[src/rtl/reg_dump_reader.sv]
// Register-file dump reader: walks every register through a dedicated read
// port and streams {index, data} words out on a valid/ready interface.
module reg_dump_reader #(
    parameter int NUM_REGS = 8,
    parameter int SEL_W    = 3,
    parameter int DATA_W   = 16
) (
    input  logic              clk,
    input  logic              resetn,
    input  logic              start,
    input  logic              abort,
    output logic [SEL_W-1:0]  reg_sel,
    input  logic [DATA_W-1:0] reg_data,
    output logic              out_valid,
    input  logic              out_ready,
    output logic [SEL_W-1:0]  out_index,
    output logic [DATA_W-1:0] out_data,
    output logic              busy,
    output logic              done
);

    localparam logic [SEL_W-1:0] LAST = SEL_W'(NUM_REGS - 1);

    typedef enum logic [1:0] {
        IDLE,
        SEL,
        SEND,
        DONE
    } state_t;

    state_t              state_q, state_d;
    logic [SEL_W-1:0]    ptr_q, ptr_d;
    logic [SEL_W-1:0]    idx_q, idx_d;
    logic [DATA_W-1:0]   data_q, data_d;

    always_ff @(posedge clk or negedge resetn) begin
        if (!resetn) begin
            state_q <= IDLE;
            ptr_q   <= '0;
            idx_q   <= '0;
            data_q  <= '0;
        end else begin
            state_q <= state_d;
            ptr_q   <= ptr_d;
            idx_q   <= idx_d;
            data_q  <= data_d;
        end
    end

    always_comb begin
        state_d = state_q;
        ptr_d   = ptr_q;
        idx_d   = idx_q;
        data_d  = data_q;
        unique case (state_q)
            IDLE: begin
                // abort in IDLE masks start
                if (start && !abort) begin
                    state_d = SEL;
                    ptr_d   = '0;
                end
            end
            SEL: begin
                if (abort) begin
                    state_d = IDLE;
                    ptr_d   = '0;
                end else begin
                    idx_d   = ptr_q;
                    data_d  = reg_data;
                    state_d = SEND;
                end
            end
            SEND: begin
                if (abort) begin
                    state_d = IDLE;
                    ptr_d   = '0;
                end else if (out_ready) begin
                    if (ptr_q == LAST) begin
                        state_d = DONE;
                    end else begin
                        ptr_d   = ptr_q + SEL_W'(1);
                        state_d = SEL;
                    end
                end
            end
            DONE: begin
                state_d = IDLE;
                ptr_d   = '0;
            end
            default: begin
                state_d = IDLE;
                ptr_d   = '0;
            end
        endcase
    end

    assign reg_sel   = ptr_q;
    assign out_valid = (state_q == SEND);
    assign out_index = idx_q;
    assign out_data  = data_q;
    assign busy      = (state_q != IDLE);
    assign done      = (state_q == DONE);

endmodule

[config.mk]
export PLATFORM = asap7
export DESIGN_NAME = reg_dump_reader
export DESIGN_NICKNAME = d
export VERILOG_FILES = /design/src/rtl/reg_dump_reader.sv
export SDC_FILE = /design/constraint.sdc
export NUM_CORES = 1
export LEC_CHECK = 0
export ABC_AREA = 0
export BUFFER_PORTS_ARGS = -buffer_cell BUFx2_ASAP7_75t_R
export CAP_MARGIN = 20
export CORE_MARGIN = 2.5
export CORE_UTILIZATION = 38
export CORNER = WC
export DETAILED_ROUTE_END_ITERATION = 10
export PLACE_DENSITY_LB_ADDON = 0.05
export SLEW_MARGIN = 15
export SYNTH_ARGS = -nofsm -noshare
export SYNTH_HDL_FRONTEND = slang
export SYNTH_SLANG_ARGS = --single-unit
export TNS_END_PERCENT = 10
[constraint.sdc]
# times in ps, capacitances in fF
create_clock -name clk -period 430 [get_ports clk]
set_clock_uncertainty 15 [all_clocks]
set_input_delay 64.5 -clock clk [delete_from_list [all_inputs] [get_ports clk]]
set_output_delay 64.5 -clock clk [all_outputs]
set_load 2 [all_outputs]
==> results.json <==
{
  "ys_seq_area_share_pct": 52.9,
  "vdd_drop_max_v": 0.00164,
  "rr_endpoint": "out_data[0]",
  "drt_first_pass_iters": 2,
  "cpMaxStageDelayCell": "DFFASRHQNx1",
  "startpoint": "state_q[1]",
  "crit_family": "flip-flops",
  "r2r_cells": 4,
  "cts_tree": "built",
  "n_antenna_cell": 0,
  "ant_nets": 0,
  "worstSetupStartpointType": "flop",
  "yosysMostFrequentCell": "DFFASRHQNx1",
  "crit_chain": "INVx3, AND2x2, BUFx2",
  "worstSetupEndpointType": "primary output",
  "avgSynthCellArea_um2": 0.143,
  "clk_latency_ps": 75,
  "numPortBuffers": 45,
  "drive_above_1_share_pct": 45.3,
  "die_area_um2": 138,
  "grt_pass1_vias": 1198,
  "cp_max_fo": 8,
  "fin_nets": 212,
  "die-width_um": 11.7,
  "yosysTopAreaCell": "DFFASRHQNx1",
  "relSlewSlack_pct": 47.6,
  "critical_path.max_stage_delay_ps": 154,
  "cts_made_buffers": 3,
  "grt_max_degree": 25,
  "drtIter0Drc": 43,
  "synthCells": 120,
  "initial_core_util_pct": 40.0,
  "grtUsageTotal_pct": 3.60,
  "chipHeight_um": 11.7,
  "status": "complete, no violations",
  "rsz0062_at_grt": "no",
  "period_needed_ps": 412,
  "cts.sinks": 24,
  "power_density_nw_per_um2": 10600,
  "syn_to_final_growth_pct": 32.4,
  "yosysUniqueCellTypes": 22,
  "cp.required_ps": 351,
  "yosys_warnings": 1,
  "critPathBufInv": 2,
  "path_class": "reg2out",
  "async_flop_share_pct": 100,
  "fin_crit_sh_pct": 95.9,
  "overflow": 0,
  "cts_max_level": 1,
  "syn_area_um2": 17.2,
  "hold_class": "in2async",
  "grt_pass1_wl_um": 618,
  "wl_um": 401,
  "r2r_slack_ps": 57,
  "timing.final.hold_violations": 0,
  "setup_viol": 0,
  "fmax_mhz": 2420,
  "crit_path_end": "out_valid",
  "fin_hold_ws_ps": 14.8,
  "power_leakage_nw": 221,
  "netlist_top_cells_count": "DFFASRHQNx1, INVx1, AND2x2",
  "rr_startpoint": "state_q[1]",
  "synth_top_area_share_pct": 52.9,
  "yosys_register_bits": 24,
  "arrival_ps": 333,
  "ctsResizeCount": 0,
  "tns_ps": 0,
  "rows": 24,
  "slew_viol_final": 0,
  "synth_flop_cell": "DFFASRHQNx1",
  "wl_per_cell_um": 1.68,
  "drc": 0,
  "clockBufferDepth": 2,
  "maxCapViolCount": 0,
  "root_buffer": "BUFx2",
  "coreArea_um2": 43.0,
  "cts.clk_slew.worst_paths_ps": 59,
  "gp_congestion": 0.513,
  "pin_count": 46,
  "tightest_slew_ps": 168,
  "ys_top_cells_by_area": "DFFASRHQNx1, AND2x2, AO21x1",
  "place_hpwl_um": 323,
  "vias": 1250,
  "cp.depth": 3,
  "viasPerCell": 5.25
}
[layout by cell type (no fill, tap or decap)]
cell         netlist  layout
AND5x1             1       1
AND4x1             2       2
NAND2x1            5       5
AND2x2            18      18
NOR2x1             2       2
AND3x4             1       1
TIEHIx1            1      24
DFFASRHQNx1       24      24
OAI21x1            1       1
AND3x1             2       2
BUFx2              0      51
NAND2x2            1       1
INVx1             23      23
AO21x1            13      13
INVx3              1       1
OR4x1              4       4
AOI21x1            1       1
OA21x2             6       6
INVx2              2       2
BUFx8              0       1
AO21x2             5       5
OR3x1              1       1
OR5x1              1       1
[stage by stage]
| stage | area (um2) | util, % | power (mW) | cells | setup WS, ps |
|---|---|---|---|---|---|
| finish | 22.8 | 52.9 | 0.243 | 238 | 17.6 |
| global route | 22.8 | 52.9 | 0.254 | 238 | 3.30 |
| CTS | 22.8 | 52.9 | 0.246 | 238 | 15.3 |
| detailed placement | 22.3 | 51.8 | 0.219 | 233 | 62.7 |
| global placement | 22.3 | 51.8 | 0.218 | 233 | 68.2 |
| floorplan | 18.2 | - | 0.186 | 143 | 104 |
[what timing repair did]
action | in CTS | in global routing
hold buffers | 1 | 0
setup buffers | 0 | 0
hold endpoints to repair | 24 | 0
[metal layers]
layer | up-vias | GRT usage, % | routed length (um)
M5 | 0 | 2.42 | 41
M1 | 491 | - | -
M4 | 26 | 2.22 | 48
M6 | 0 | 0 | 0
M3 | 65 | 5.77 | 154
M2 | 668 | 7.53 | 157
M7 | - | 0 | 0
[flip-flops by register name, summed over array words and instances (netlist names)]
name and count:
out_data 16, out_index 3, reg_sel 3, state_q 2
[power by group]
part | internal (mW) | switching (mW) | leakage [nW]
Combinational | 0.0595 | 0.0629 | 161
Clock | 0.0118 | 0.0156 | 6.13
Sequential | 0.0814 | 0.0111 | 54.0
Total | 0.153 | 0.0896 | 221
[final cells by class]
class	instances	area, um2
timing repair buffer	48	3.50
tie	24	1.05
clock buffer	4	0.394
multi-input combinational	64	6.14
sequential	24	9.10
inverter	26	1.20
fill	234	20.3
tap	48	1.40
[kinds of logic after synthesis]
group | count (synthesis) | share of synthesized area [%]
buffers and inverters | 31 | 11.2
AOI/OAI and AO/OA | 26 | 14.5
other | 1 | 0.254
DFF | 24 | 52.9
and+or+nand+nor | 38 | 21.2
[how the worst min path moves through the flow]
stage | slack, ps | startpoint | end
4_1_cts | 15 | resetn | out_data[6]
5_1_grt | 13 | reg_data[9] | out_data[9]
3_3_place_gp | 86 | resetn | out_data[12]
6_report | 15 | resetn | out_data[12]
2_1_floorplan | 21 | resetn | out_data[0]
3_5_place_dp | 86 | resetn | out_data[10]
Power figures use the tool's default switching activity.
